### src/rtl/hazard_pkg.sv
// Shared types and default constants for the pipeline hazard controller.
package hazard_pkg;

    typedef enum logic [1:0] {
        ST_RUN     = 2'd0,
        ST_LDSTALL = 2'd1,
        ST_FLUSH   = 2'd2
    } hz_state_t;

    typedef enum logic [1:0] {
        FWD_RF  = 2'd0,
        FWD_WB  = 2'd1,
        FWD_MEM = 2'd2
    } fwd_sel_t;

    localparam int REG_AW_DEF    = 5;
    localparam int LDU_CYC_DEF   = 1;
    localparam int FLUSH_CYC_DEF = 1;
    localparam int CNT_W_DEF     = 16;
    localparam int REM_W         = 3;

endpackage

### src/rtl/hazard_ctrl_if.sv
// Pipeline-side signal bundle of the hazard controller: register indices in, forwarding/stall controls out.
interface hazard_ctrl_if
    import hazard_pkg::*;
#(
    parameter int REG_AW = REG_AW_DEF
);
    logic [REG_AW-1:0] rs1_id;
    logic [REG_AW-1:0] rs2_id;
    logic [REG_AW-1:0] rs1_ex;
    logic [REG_AW-1:0] rs2_ex;
    logic [REG_AW-1:0] rd_ex;
    logic              load_ex;
    logic [REG_AW-1:0] rd_mem;
    logic              wr_mem;
    logic [REG_AW-1:0] rd_wb;
    logic              wr_wb;
    logic              branch_taken_ex;
    logic [1:0]        src1_fwd;
    logic [1:0]        src2_fwd;
    logic              stall_if_id;
    logic              bubble_ex;
    logic              flush_if_id;

    // Pipeline side
    modport master (
        output rs1_id, rs2_id, rs1_ex, rs2_ex, rd_ex, load_ex,
               rd_mem, wr_mem, rd_wb, wr_wb, branch_taken_ex,
        input  src1_fwd, src2_fwd, stall_if_id, bubble_ex, flush_if_id
    );

    // Hazard controller side
    modport slave (
        input  rs1_id, rs2_id, rs1_ex, rs2_ex, rd_ex, load_ex,
               rd_mem, wr_mem, rd_wb, wr_wb, branch_taken_ex,
        output src1_fwd, src2_fwd, stall_if_id, bubble_ex, flush_if_id
    );

endinterface

### src/rtl/hazard_fwd_sel.sv
// Forwarding source select for one EX operand; the youngest producer (MEM) wins over WB.
module hazard_fwd_sel
    import hazard_pkg::*;
#(
    parameter int REG_AW = REG_AW_DEF
) (
    input  logic [REG_AW-1:0] src,
    input  logic [REG_AW-1:0] rd_mem,
    input  logic              wr_mem,
    input  logic [REG_AW-1:0] rd_wb,
    input  logic              wr_wb,
    output fwd_sel_t          sel
);

    logic mem_hit;
    logic wb_hit;

    // x0 is hardwired zero, so a write to it never produces a forwardable value
    assign mem_hit = wr_mem && (rd_mem == src) && (rd_mem != '0);
    assign wb_hit  = wr_wb  && (rd_wb  == src) && (rd_wb  != '0);

    always_comb begin
        sel = FWD_RF;
        if (mem_hit) begin
            sel = FWD_MEM;
        end else if (wb_hit) begin
            sel = FWD_WB;
        end
    end

endmodule

### src/rtl/hazard_ctrl.sv
// Hazard controller: operand forwarding, load-use stall and branch flush sequencing.
// Optional saturating stall/flush performance counters under HAZARD_PERF_CNT_EN.
module hazard_ctrl
    import hazard_pkg::*;
#(
    parameter int REG_AW    = REG_AW_DEF,
    parameter int LDU_CYC   = LDU_CYC_DEF,
    parameter int FLUSH_CYC = FLUSH_CYC_DEF,
    parameter int CNT_W     = CNT_W_DEF
) (
    input  logic             clk,
    input  logic             rst_n,
    hazard_ctrl_if.slave     hz
`ifdef HAZARD_PERF_CNT_EN
    ,
    output logic [CNT_W-1:0] stall_cnt,
    output logic [CNT_W-1:0] flush_cnt
`endif
);

    localparam logic [REM_W-1:0] LDU_REM   = REM_W'(LDU_CYC - 1);
    localparam logic [REM_W-1:0] FLUSH_REM = REM_W'(FLUSH_CYC - 1);

    hz_state_t        state_reg, state_next;
    logic [REM_W-1:0] rem_reg, rem_next;
    logic             ldu_hit;
    logic             stall_now;
    logic             bubble_now;
    logic             flush_now;

    logic [REG_AW-1:0] src_ex  [2];
    fwd_sel_t          fwd_sel [2];

    assign src_ex[0] = hz.rs1_ex;
    assign src_ex[1] = hz.rs2_ex;

    // Forwarding is purely combinational and ignores FSM state and reset
    for (genvar gi = 0; gi < 2; gi++) begin : g_fwd
        hazard_fwd_sel #(
            .REG_AW (REG_AW)
        ) u_fwd_sel (
            .src    (src_ex[gi]),
            .rd_mem (hz.rd_mem),
            .wr_mem (hz.wr_mem),
            .rd_wb  (hz.rd_wb),
            .wr_wb  (hz.wr_wb),
            .sel    (fwd_sel[gi])
        );
    end

    assign hz.src1_fwd = fwd_sel[0];
    assign hz.src2_fwd = fwd_sel[1];

    assign ldu_hit = hz.load_ex && (hz.rd_ex != '0) &&
                     ((hz.rd_ex == hz.rs1_id) || (hz.rd_ex == hz.rs2_id));

    always_ff @(posedge clk) begin
        if (!rst_n) begin
            state_reg <= ST_RUN;
            rem_reg   <= '0;
        end else begin
            state_reg <= state_next;
            rem_reg   <= rem_next;
        end
    end

    always_comb begin
        state_next = state_reg;
        rem_next   = rem_reg;
        case (state_reg)
            ST_RUN, ST_LDSTALL: begin
                // A taken branch kills whatever the stall was protecting
                if (hz.branch_taken_ex) begin
                    if (FLUSH_CYC > 1) begin
                        state_next = ST_FLUSH;
                        rem_next   = FLUSH_REM;
                    end else begin
                        state_next = ST_RUN;
                        rem_next   = '0;
                    end
                end else if (state_reg == ST_LDSTALL) begin
                    rem_next = rem_reg - 1'b1;
                    if (rem_reg <= REM_W'(1)) begin
                        state_next = ST_RUN;
                        rem_next   = '0;
                    end
                end else if (ldu_hit && (LDU_CYC > 1)) begin
                    state_next = ST_LDSTALL;
                    rem_next   = LDU_REM;
                end
            end
            ST_FLUSH: begin
                rem_next = rem_reg - 1'b1;
                if (rem_reg <= REM_W'(1)) begin
                    state_next = ST_RUN;
                    rem_next   = '0;
                end
            end
            default: begin
                state_next = ST_RUN;
                rem_next   = '0;
            end
        endcase
    end

    always_comb begin
        stall_now  = 1'b0;
        bubble_now = 1'b0;
        flush_now  = 1'b0;
        if (rst_n) begin
            case (state_reg)
                ST_RUN: begin
                    if (hz.branch_taken_ex) begin
                        flush_now  = 1'b1;
                        bubble_now = 1'b1;
                    end else if (ldu_hit) begin
                        stall_now  = 1'b1;
                        bubble_now = 1'b1;
                    end
                end
                ST_LDSTALL: begin
                    if (hz.branch_taken_ex) begin
                        flush_now  = 1'b1;
                    end else begin
                        stall_now  = 1'b1;
                    end
                    bubble_now = 1'b1;
                end
                ST_FLUSH: begin
                    flush_now  = 1'b1;
                    bubble_now = 1'b1;
                end
                default: begin
                    stall_now  = 1'b0;
                end
            endcase
        end
    end

    assign hz.stall_if_id = stall_now;
    assign hz.bubble_ex   = bubble_now;
    assign hz.flush_if_id = flush_now;

`ifdef HAZARD_PERF_CNT_EN
    logic [CNT_W-1:0] stall_cnt_reg;
    logic [CNT_W-1:0] flush_cnt_reg;

    always_ff @(posedge clk) begin
        if (!rst_n) begin
            stall_cnt_reg <= '0;
            flush_cnt_reg <= '0;
        end else begin
            if (stall_now && (stall_cnt_reg != '1)) begin
                stall_cnt_reg <= stall_cnt_reg + 1'b1;
            end
            if (flush_now && (flush_cnt_reg != '1)) begin
                flush_cnt_reg <= flush_cnt_reg + 1'b1;
            end
        end
    end

    assign stall_cnt = stall_cnt_reg;
    assign flush_cnt = flush_cnt_reg;
`endif

endmodule

### src/flat_wrapper.sv
// flat-port wrapper written by rule: the top's interface ports become plain ports
module hazard_ctrl_flat import hazard_pkg::*;
#(
    parameter int REG_AW    = REG_AW_DEF,
    parameter int LDU_CYC   = LDU_CYC_DEF,
    parameter int FLUSH_CYC = FLUSH_CYC_DEF,
    parameter int CNT_W     = CNT_W_DEF
)
  (clk, rst_n, hz_rs1_id, hz_rs2_id, hz_rs1_ex, hz_rs2_ex, hz_rd_ex, hz_load_ex, hz_rd_mem, hz_wr_mem, hz_rd_wb, hz_wr_wb, hz_branch_taken_ex, hz_src1_fwd, hz_src2_fwd, hz_stall_if_id, hz_bubble_ex, hz_flush_if_id);
  hazard_ctrl_if #(.REG_AW(REG_AW)) hz_i ();
  input  logic clk;
  input  logic rst_n;
  input wire logic [$bits(hz_i.rs1_id)-1:0] hz_rs1_id;
  input wire logic [$bits(hz_i.rs2_id)-1:0] hz_rs2_id;
  input wire logic [$bits(hz_i.rs1_ex)-1:0] hz_rs1_ex;
  input wire logic [$bits(hz_i.rs2_ex)-1:0] hz_rs2_ex;
  input wire logic [$bits(hz_i.rd_ex)-1:0] hz_rd_ex;
  input wire logic [$bits(hz_i.load_ex)-1:0] hz_load_ex;
  input wire logic [$bits(hz_i.rd_mem)-1:0] hz_rd_mem;
  input wire logic [$bits(hz_i.wr_mem)-1:0] hz_wr_mem;
  input wire logic [$bits(hz_i.rd_wb)-1:0] hz_rd_wb;
  input wire logic [$bits(hz_i.wr_wb)-1:0] hz_wr_wb;
  input wire logic [$bits(hz_i.branch_taken_ex)-1:0] hz_branch_taken_ex;
  output wire logic [$bits(hz_i.src1_fwd)-1:0] hz_src1_fwd;
  output wire logic [$bits(hz_i.src2_fwd)-1:0] hz_src2_fwd;
  output wire logic [$bits(hz_i.stall_if_id)-1:0] hz_stall_if_id;
  output wire logic [$bits(hz_i.bubble_ex)-1:0] hz_bubble_ex;
  output wire logic [$bits(hz_i.flush_if_id)-1:0] hz_flush_if_id;
  assign hz_i.rs1_id = hz_rs1_id;
  assign hz_i.rs2_id = hz_rs2_id;
  assign hz_i.rs1_ex = hz_rs1_ex;
  assign hz_i.rs2_ex = hz_rs2_ex;
  assign hz_i.rd_ex = hz_rd_ex;
  assign hz_i.load_ex = hz_load_ex;
  assign hz_i.rd_mem = hz_rd_mem;
  assign hz_i.wr_mem = hz_wr_mem;
  assign hz_i.rd_wb = hz_rd_wb;
  assign hz_i.wr_wb = hz_wr_wb;
  assign hz_i.branch_taken_ex = hz_branch_taken_ex;
  assign hz_src1_fwd = hz_i.src1_fwd;
  assign hz_src2_fwd = hz_i.src2_fwd;
  assign hz_stall_if_id = hz_i.stall_if_id;
  assign hz_bubble_ex = hz_i.bubble_ex;
  assign hz_flush_if_id = hz_i.flush_if_id;
  hazard_ctrl #(.REG_AW(REG_AW), .LDU_CYC(LDU_CYC), .FLUSH_CYC(FLUSH_CYC), .CNT_W(CNT_W)) u_core (.clk(clk), .rst_n(rst_n), .hz(hz_i));
endmodule
### config.mk
export PLATFORM = asap7
export DESIGN_NAME = hazard_ctrl_flat
export DESIGN_NICKNAME = d
export VERILOG_FILES = /design/src/rtl/hazard_pkg.sv /design/src/rtl/hazard_ctrl_if.sv /design/src/rtl/hazard_fwd_sel.sv /design/src/rtl/hazard_ctrl.sv /design/src/flat_wrapper.sv
export SDC_FILE = /design/constraint.sdc
export NUM_CORES = 1
export LEC_CHECK = 0
export ABC_AREA = 1
export BUFFER_PORTS_ARGS = -buffer_cell BUFx2_ASAP7_75t_R
export CAP_MARGIN = 20
export CORE_MARGIN = 1.2
export CORE_UTILIZATION = 50
export CORNER = WC
export DETAILED_ROUTE_END_ITERATION = 6
export GPL_TIMING_DRIVEN = 1
export PLACE_DENSITY = 0.89
export SYNTH_ARGS = -nofsm -noshare
export SYNTH_HDL_FRONTEND = slang
export SYNTH_HIERARCHICAL = 1
export SYNTH_MINIMUM_KEEP_SIZE = 0
export SYNTH_SLANG_ARGS = --single-unit
### constraint.sdc
# times in ps, capacitances in fF
create_clock -name clk -period 280 [get_ports clk]
set_input_delay 28 -clock clk [delete_from_list [all_inputs] [get_ports clk]]
set_output_delay 28 -clock clk [all_outputs]
set_load 1 [all_outputs]
; Word level (Yosys, flattened, before mapping)
; Index checks and enable logic that the tools add are counted.
[totals]
elab_cells = 53
register_bits = 5
inputBits = 41
output_inout_bits = 7
[classes]
reduce_logical = 17
add_sub_neg = 1
n_lt_le_gt_ge = 1
n_mux = 23
eq_ne = 9
[ops]
columns = op, n
row1 = == test 5 bit, 6
row2 = nonzero test 5 bit, 3
row3 = logical AND 1 bit, 10
row4 = two-way mux 1 bit, 10
row5 = two-way mux 2 bit, 5
row6 = two-way mux 3 bit, 3
row7 = one-hot mux 1 bit (2 select lines), 3
row8 = one-hot mux 3 bit (2 select lines), 1
row9 = one-hot mux 2 bit (2 select lines), 1
row10 = OR reduction 2 bit, 2
row11 = <= comparator 3 x 1 -> 1 bit (second input constant), 1
row12 = != test 3 x 1 -> 1 bit (second input constant), 1
row13 = subtractor 3 x 1 -> 3 bit (second input constant), 1
row14 = == test 2 x 1 -> 1 bit (second input constant), 1
row15 = == test 2 bit (second input constant), 1
row16 = zero test 2 bit, 1
row17 = logical OR 1 bit, 1

; Longest topological paths before layout
; Gate-level depths: netlist of the first run.
[logic_depth]
depth_word = 7
mapped_depth = 6
mapped_depth_nobuf = 6

; By module
; The synthesis of the first run kept the hierarchy.
[modules_own_cells]
columns = module, area_each_um2, instances, seq_area_each_um2, cells_each
row1 = hazard_fwd_sel, 4.112, 2, 0.000, 40
row2 = hazard_ctrl, 6.678, 1, 1.458, 55

; Least setup slack after synthesis of the first run
; Ideal clock, no wire load.
[synth_timing]
kind = flip-flop to flip-flop
start = register u_core.state_reg[1]
end = register u_core.rem_reg[0]
setup_slack_ps = 12.5
setup_time_ps = 30.0
required_time_ps = 250.0
t_arrival_ps = 237.5
period_less_slack_ps = 267.5
path_stages_with_launch = 7
n_path_buf = 0
path_cell_list = DFFHQNx1 INVx3 NOR2x2 INVx2 AO21x1 AO21x2 AOI21x1
[synth_between]
elab_chain_len = 3
elab_cells_between_ends = 6
classes_between = eq/ne (3) / mux (1) / reduce/logical (2)
[synth_rtl]
columns = element, line
row1 = "start, declared", hazard_ctrl.sv:24  ; hz_state_t state_reg, state_next;
row2 = "start signal, assigned", hazard_ctrl.sv:62  ; state_reg <= state_next;
row3 = == test 2 x 1 -> 1 bit or zero test 2 bit (tied branches), "hazard_ctrl.sv:70, hazard_ctrl.sv:81"
row4 = OR reduction 2 bit (no source line), -
row5 = one-hot mux 3 bit (2 select lines) or != test 3 x 1 -> 1 bit (tied branches), -
row6 = "end signal, assigned", hazard_ctrl.sv:63  ; rem_reg <= rem_next;
row7 = "end, declared", hazard_ctrl.sv:25  ; logic [REM_W-1:0] rem_reg, rem_next;
; Parallel ways exist; a longest one is shown, timed or not.
; A chain may end at the register's enable or synchronous reset.

; Worst setup path after layout of the first run
[layout_timing]
start = register u_core.state_reg[1]
end = output port hz_bubble_ex
[layout_between]
elab_chain_len = 4
elab_cells_between_ends = 6
classes_between = eq/ne (2) / mux (2) / reduce/logical (2)
[layout_rtl]
columns = element, line
row1 = == test 2 bit or == test 2 x 1 -> 1 bit (tied branches), hazard_ctrl.sv:111  ; case (state_reg)
row2 = OR reduction 2 bit (no source line), -
row3 = one-hot mux 1 bit (2 select lines) *, hazard_ctrl.sv:111
row4 = two-way mux 1 bit *, hazard_ctrl.sv:110  ; if (rst_n) begin
row5 = "end, declared", flat_wrapper.sv:27  ; output wire logic [$bits(hz_i.bubble_ex)-1:0] hz_bubble_ex;
; Every way passes the cells marked *; elsewhere a longest branch is shown, timed or not.

==> results of run 1 <==
logic make-up after synthesis:
| kind of cell | count (synthesis) | synth area share |
|---|---|---|
| simple gates | 55 | 0.425 |
| buf+inv | 35 | 0.115 |
| compound gates | 26 | 0.211 |
| xor+xnor | 14 | 0.151 |
| flops | 5 | 0.0978 |
power by group:
part	switching [mW]	internal, mW
registers	0.0000976	0.0170
logic	0.0226	0.0214
clock network	0.00710	0.0111
total	0.0298	0.0496
cell type report:
type                            count  area (um^2)
Multi-Input combinational cell     95         11.8
Fill cell                         144         7.30
Timing Repair Buffer               54         4.17
Inverter                           33         1.59
Sequential cell                     5         1.46
Tap cell                           38         1.11
Clock buffer                        4        0.292
final timing paths:
kind	from	end	slack (ps)
worst min-delay path	rst_n	u_core/state_reg[1]$_SDFFE_PN0P_	13
worst min register to register	u_core/state_reg[0]$_SDFFE_PN0P_	u_core/state_reg[0]$_SDFFE_PN0P_	109
worst max register to register	u_core/state_reg[1]$_SDFFE_PN0P_	u_core/rem_reg[0]$_SDFFE_PN0P_	-16
worst max-delay path	u_core/state_reg[1]$_SDFFE_PN0P_	hz_bubble_ex	-26
what timing repair did:
item                       4_1_cts  5_1_grt
pin swaps                        1        0
setup endpoints to repair        3        6
resized for setup                6        2
setup buffers                    6        0
layer usage:
| layer | global-route usage | share of wire | vias up |
|---|---|---|---|
| M5 | 0.0600 | 0.16 | 0 |
| M6 | 0 | 0 | 0 |
| M4 | 0.00964 | 0.065 | 43 |
| M2 | 0.118 | 0.29 | 643 |
| M3 | 0.148 | 0.49 | 75 |
| M1 | - | - | 530 |
| M7 | 0 | 0 | - |
cells in the mapped netlist, types with 3 or more instances:
master / count
INVx1: 25
NAND2x1: 20
NOR2x1: 11
XNOR2x2: 11
AOI21x1: 8
AOI22x1: 8
INVx2: 7
AO21x1: 5
DFFHQNx1: 5
AND2x2: 3
AND3x1: 3
NAND3x1: 3
NOR2x2: 3
NOR3x1: 3
XOR2x2: 3
==> results.ini, run 1 <==
[setup_path]
cp.depth=5
slowest_delay_ps=85
endpoint_kind=primary output
start_kind=flip-flop
crit_family=flip-flops
cp_slowest_cell=DFFHQNx1
worst-path-buf-inv=3
rr_worst_depth=7
critical_path_class=reg2out
required_ps=252
worstPathArrival_ps=278
cp_max_fo=2
path_cells=INVx3 > BUFx6f > AO21x1 > AOI21x1 > BUFx3

[clock_tree]
cts_buffer_depth=2
clockRootBuffer=BUFx2
cts_tree=done
clk_pin_slew_ps=20
clock_latency_ps=52
cts_made_buffers=3
holdBufCountCts=0
cts_sinks=5
htree_num_levels=1

[synth]
ys_seq_elements=5
yosysWarnings=35
synthesis.nets=176
synth_cells=135
synth_cell_types=27
avgSynthCellArea_um2=0.110
synthFlopType=DFFHQNx1
yosysTopAreaCell=XNOR2x2
synth_seq_area_share=0.0978
synth.area.top_cells=XNOR2x2, NAND2x1, DFFHQNx1
async_reset_ff_frac=0
netlist.area_leader.share=0.118
netlist_area_um2=14.9

[global_route]
grt_pass1_wl_um=544
grt_pass1_vias=1429
grt_max_degree=7
grt_overflow=0
grt_use_total=0.0687

[sta]
finalCriticalPeriod_ps=306
finalSetupTns_ps=-104
max_slew_margin=0.832
worst_pin_slew_ps=53.9
fin_crit_sh=1.09
rsz0062_at_grt=yes
hold_viol_final=0
max_freq_ghz=3.27
hold-worst-slack_ps=13.3
finClkSkew_ps=2.45
fin_ws_ps=-26.0
finalSetupViolCount=5
slew_violations=0

[route]
wl_m2_um=96
dr_wl_m3_um=163
wirelength_um=336
drt_iter0_markers=7
antenna_left=0
wl_per_cell_um=1.47
via_per_inst=5.64
drt_pass1_iterations=2
dr_wl_m4_um=22
drc_errors=0
dr_total_vias=1291

[finish]
area_growth_pct=36.9
final_common_cell=BUFx2
largest_reg_flops=3
drive_gt1_frac=0.503
fin_area_um2=20.4
instances_no_fill=229
fin_util=0.736
diodes=0
final_cell_mix=BUFx2, INVx1, NAND2x1, NOR2x1, XNOR2x2
nNetsFinal=233

[worst_hold_path]
holdCritPathClass=in2reg
min_path_cells=2

[placement]
dp_hpwl_um=306
gp_congestion=0.531
placed_cell_area_um2=19.4
pre_cts_slack_ps=2.47
io_buffers=47
dp.cells=219

[outcome]
status=finished, violations left
violations=negative setup slack

[pwr]
power.total_uw=79.6
max-vdd-ir-drop_mv=2.69
leakage_nw=224
power.density_nw_per_um2=3900

[die]
chipHeight_um=7.86
core_area_um2=27.7
dieArea_um2=61.8
start_util=0.538
ioPinCount=48
fp-row-count=19
die_w_um=7.86

[flow_run]
drv_cap=0

Note: power is estimated with default switching activity, not from simulation.
==> inputs of run 2 (changes only) <==
CORE_UTILIZATION = 47   (was 50)
PLACE_DENSITY = 0.88   (was 0.89)
SYNTH_HIERARCHICAL = not set   (was 1)
SYNTH_MINIMUM_KEEP_SIZE = not set   (was 0)
==> results.ini, run 2 <==
[outcome]
status=finished, violations left
violations=negative setup slack

[placement]
gp_congestion=0.486  ; -8.6%
dp.cells=190  ; -13%
io_buffers=47  ; unchanged
placed_cell_area_um2=17.2  ; -11%
dp_hpwl_um=269  ; -12%

[setup_path]
worst-path-buf-inv=2  ; -1
slowest_delay_ps=91  ; +6 ps
endpoint_kind=primary output
required_ps=252  ; about the same
crit_family=flip-flops
cp_common_cell=BUFx2
path_cells=BUFx2 > OAI21x1 > NOR2x1 > BUFx2
cp_slowest_cell=DFFHQNx1
start_kind=flip-flop
worstPathArrival_ps=274  ; -4 ps
cp_max_fo=3  ; +1
critical_path_class=reg2out

[synth]
synth_cells=102  ; -24%
synthesis.nets=143  ; -19%
synth.area.top_cells=XOR2x2, DFFHQNx1, XNOR2x2
synthFlopType=DFFHQNx1
yosysTopAreaCell=XOR2x2
avgSynthCellArea_um2=0.121  ; +9.4%
synthTopCellsByCount=XOR2x2, INVx1, NOR2x1, XNOR2x2, OA21x2
netlist.area_leader.share=0.208  ; +0.0899
netlist_area_um2=12.3  ; -17%
synth_cell_types=24  ; -11%
synth_most_common_cell=XOR2x2
yosysWarnings=1  ; -97%
synth_seq_area_share=0.118  ; +0.0205
async_reset_ff_frac=0  ; unchanged
ys_seq_elements=5  ; unchanged

[pwr]
p_sw_frac=0.297  ; -0.0775
leakage_nw=225  ; +0.40%
pwr-share-seq=0.232  ; +0.017
p_comb_frac=0.525  ; -0.031
power.density_nw_per_um2=3980  ; +2.0%
power.total_uw=72.3  ; -9.2%
clock_power_share=0.243  ; +0.014
power_switching_uw=21.5  ; -28%
max-vdd-ir-drop_mv=2.25  ; -16%
p_int_uw=50.6  ; +2.1%

[route]
wl_per_cell_um=1.43  ; -2.8%
via_per_inst=5.41  ; -4.1%
drt_pass1_iterations=3  ; +1
antenna_left=0  ; unchanged
drc_errors=0  ; unchanged
drt_iter0_markers=13  ; +6
dr_total_vias=1065  ; -18%
wirelength_um=281  ; -16%

[clock_tree]
htree_num_levels=1  ; unchanged
cts_buffer_depth=2  ; unchanged
holdBufCountCts=0  ; unchanged
clock_latency_ps=52  ; about the same
cts_tree=done
clockRootBuffer=BUFx2
cts_made_buffers=3  ; unchanged
cts_sinks=5  ; unchanged
clk_pin_slew_ps=17  ; -3 ps

[global_route]
grt_overflow=0  ; unchanged
grt_use_total=0.0633  ; -0.00540
grt_pass1_wl_um=474  ; -13%
grt_pass1_vias=1172  ; -18%
grt_max_degree=8  ; +1

[finish]
final_common_cell=BUFx2
diodes=0  ; unchanged
area_growth_pct=47.3
largest_reg_flops=3  ; unchanged
drive_gt1_frac=0.677  ; +0.174
fin_area_um2=18.2  ; -11%
nNetsFinal=203  ; -13%
instances_no_fill=197  ; -14%
nFillCells=133  ; -7.6%
final_cell_mix=BUFx2, XOR2x2, INVx1, XNOR2x2

[flow_run]
drv_cap=0  ; unchanged

[sta]
finClkSkew_ps=2.84  ; +0.387 ps
hold_viol_final=0  ; unchanged
fin_crit_sh=1.08  ; -0.0144
slew_violations=0  ; unchanged
worst_pin_slew_ps=58.7  ; +4.82 ps
finalCriticalPeriod_ps=302  ; -4.02 ps
rsz0062_at_grt=yes
max_freq_ghz=3.31  ; +1.3%
hold-worst-slack_ps=24.3  ; +11.0 ps
finalSetupViolCount=4  ; -1
fin_ws_ps=-21.9  ; +4.02 ps
max_slew_margin=0.816  ; -0.0151

[die]
dieArea_um2=56.5  ; -8.5%
start_util=0.499  ; -0.0385
ioPinCount=48  ; unchanged
fp-row-count=18  ; -1
die_w_um=7.52  ; -4.3%
chipHeight_um=7.52  ; -4.3%
core_area_um2=24.7  ; -11%

[worst_hold_path]
holdCritPathClass=in2reg

## run 2: what timing repair did
action / 4_1_cts / 5_1_grt
pin swaps: 3 / 9
setup buffers: 2 / 1
setup endpoints to repair: 4 / 8
gates resized for setup: 10 / 10
cloned: 0 / 0
## run 2: power by group through the flow
| stage | sequential, mW | combinational, mW | clock, mW |
|---|---|---|---|
| 2_1_floorplan | 0.0173 | 0.0233 | 0 |
| 3_3_place_gp | 0.0173 | 0.0360 | 0 |
| 3_5_place_dp | 0.0173 | 0.0368 | 0 |
| 4_1_cts | 0.0168 | 0.0377 | 0.0177 |
| 5_1_grt | 0.0168 | 0.0398 | 0.0184 |
| 6_report | 0.0168 | 0.0380 | 0.0176 |
## run 2: layer usage
layer	wire length [um]	up-vias	track usage
M7	0	-	0
M6	0	0	0
M5	33	0	0.0434
M4	32	27	0.0359
M3	137	69	0.131
M2	78	517	0.0998
M1	-	452	-
## run 2: final timing paths
path | to | start | slack [ps] | depth (start not counted)
max | hz_flush_if_id | u_core.state_reg[0]$_SDFFE_PN0P_ | -22 | 4
min | u_core.state_reg[1]$_SDFFE_PN0P_ | rst_n | 24 | 2
max reg2reg | u_core.rem_reg[1]$_SDFFE_PN0P_ | u_core.state_reg[1]$_SDFFE_PN0P_ | -20 | 7
min reg2reg | u_core.rem_reg[2]$_SDFFE_PN0P_ | u_core.rem_reg[2]$_SDFFE_PN0P_ | 92 | 2
## run 2: per-stage QoR
step / setup slack [ps] / util / TNS [ps]
after floorplan: -12.1 / - / -12.1
after global placement: -1.98 / 0.696 / -1.98
after detailed placement: -13.8 / 0.696 / -13.8
after CTS: -23.2 / 0.724 / -84.7
after global routing: -31.7 / 0.736 / -126
final: -21.9 / 0.736 / -83.1
## run 2: kinds of logic after synthesis
kind of cell    after synthesis  share of synthesized area
flops                         5                      0.118
xor+xnor                     25                      0.325
simple gates                 41                      0.356
compound gates               14                      0.128
buf+inv                      17                     0.0722
## run 2: final cells by class
class                           count  area [um^2]  area share
Timing Repair Buffer               58         4.58       0.252
Clock buffer                        4        0.292      0.0161
Sequential cell                     5         1.46      0.0803
Inverter                           14        0.671      0.0369
Multi-Input combinational cell     80         10.1       0.557
Tap cell                           36         1.05      0.0578
## run 2: worst reg2reg max path, delay by kind of cell (launching register included)
family / cells / stage delay (ps)
and+or+nand+nor: 4 / 105
AOI/OAI and AO/OA: 1 / 32
buffers and inverters: 2 / 58
DFF: 1 / 89
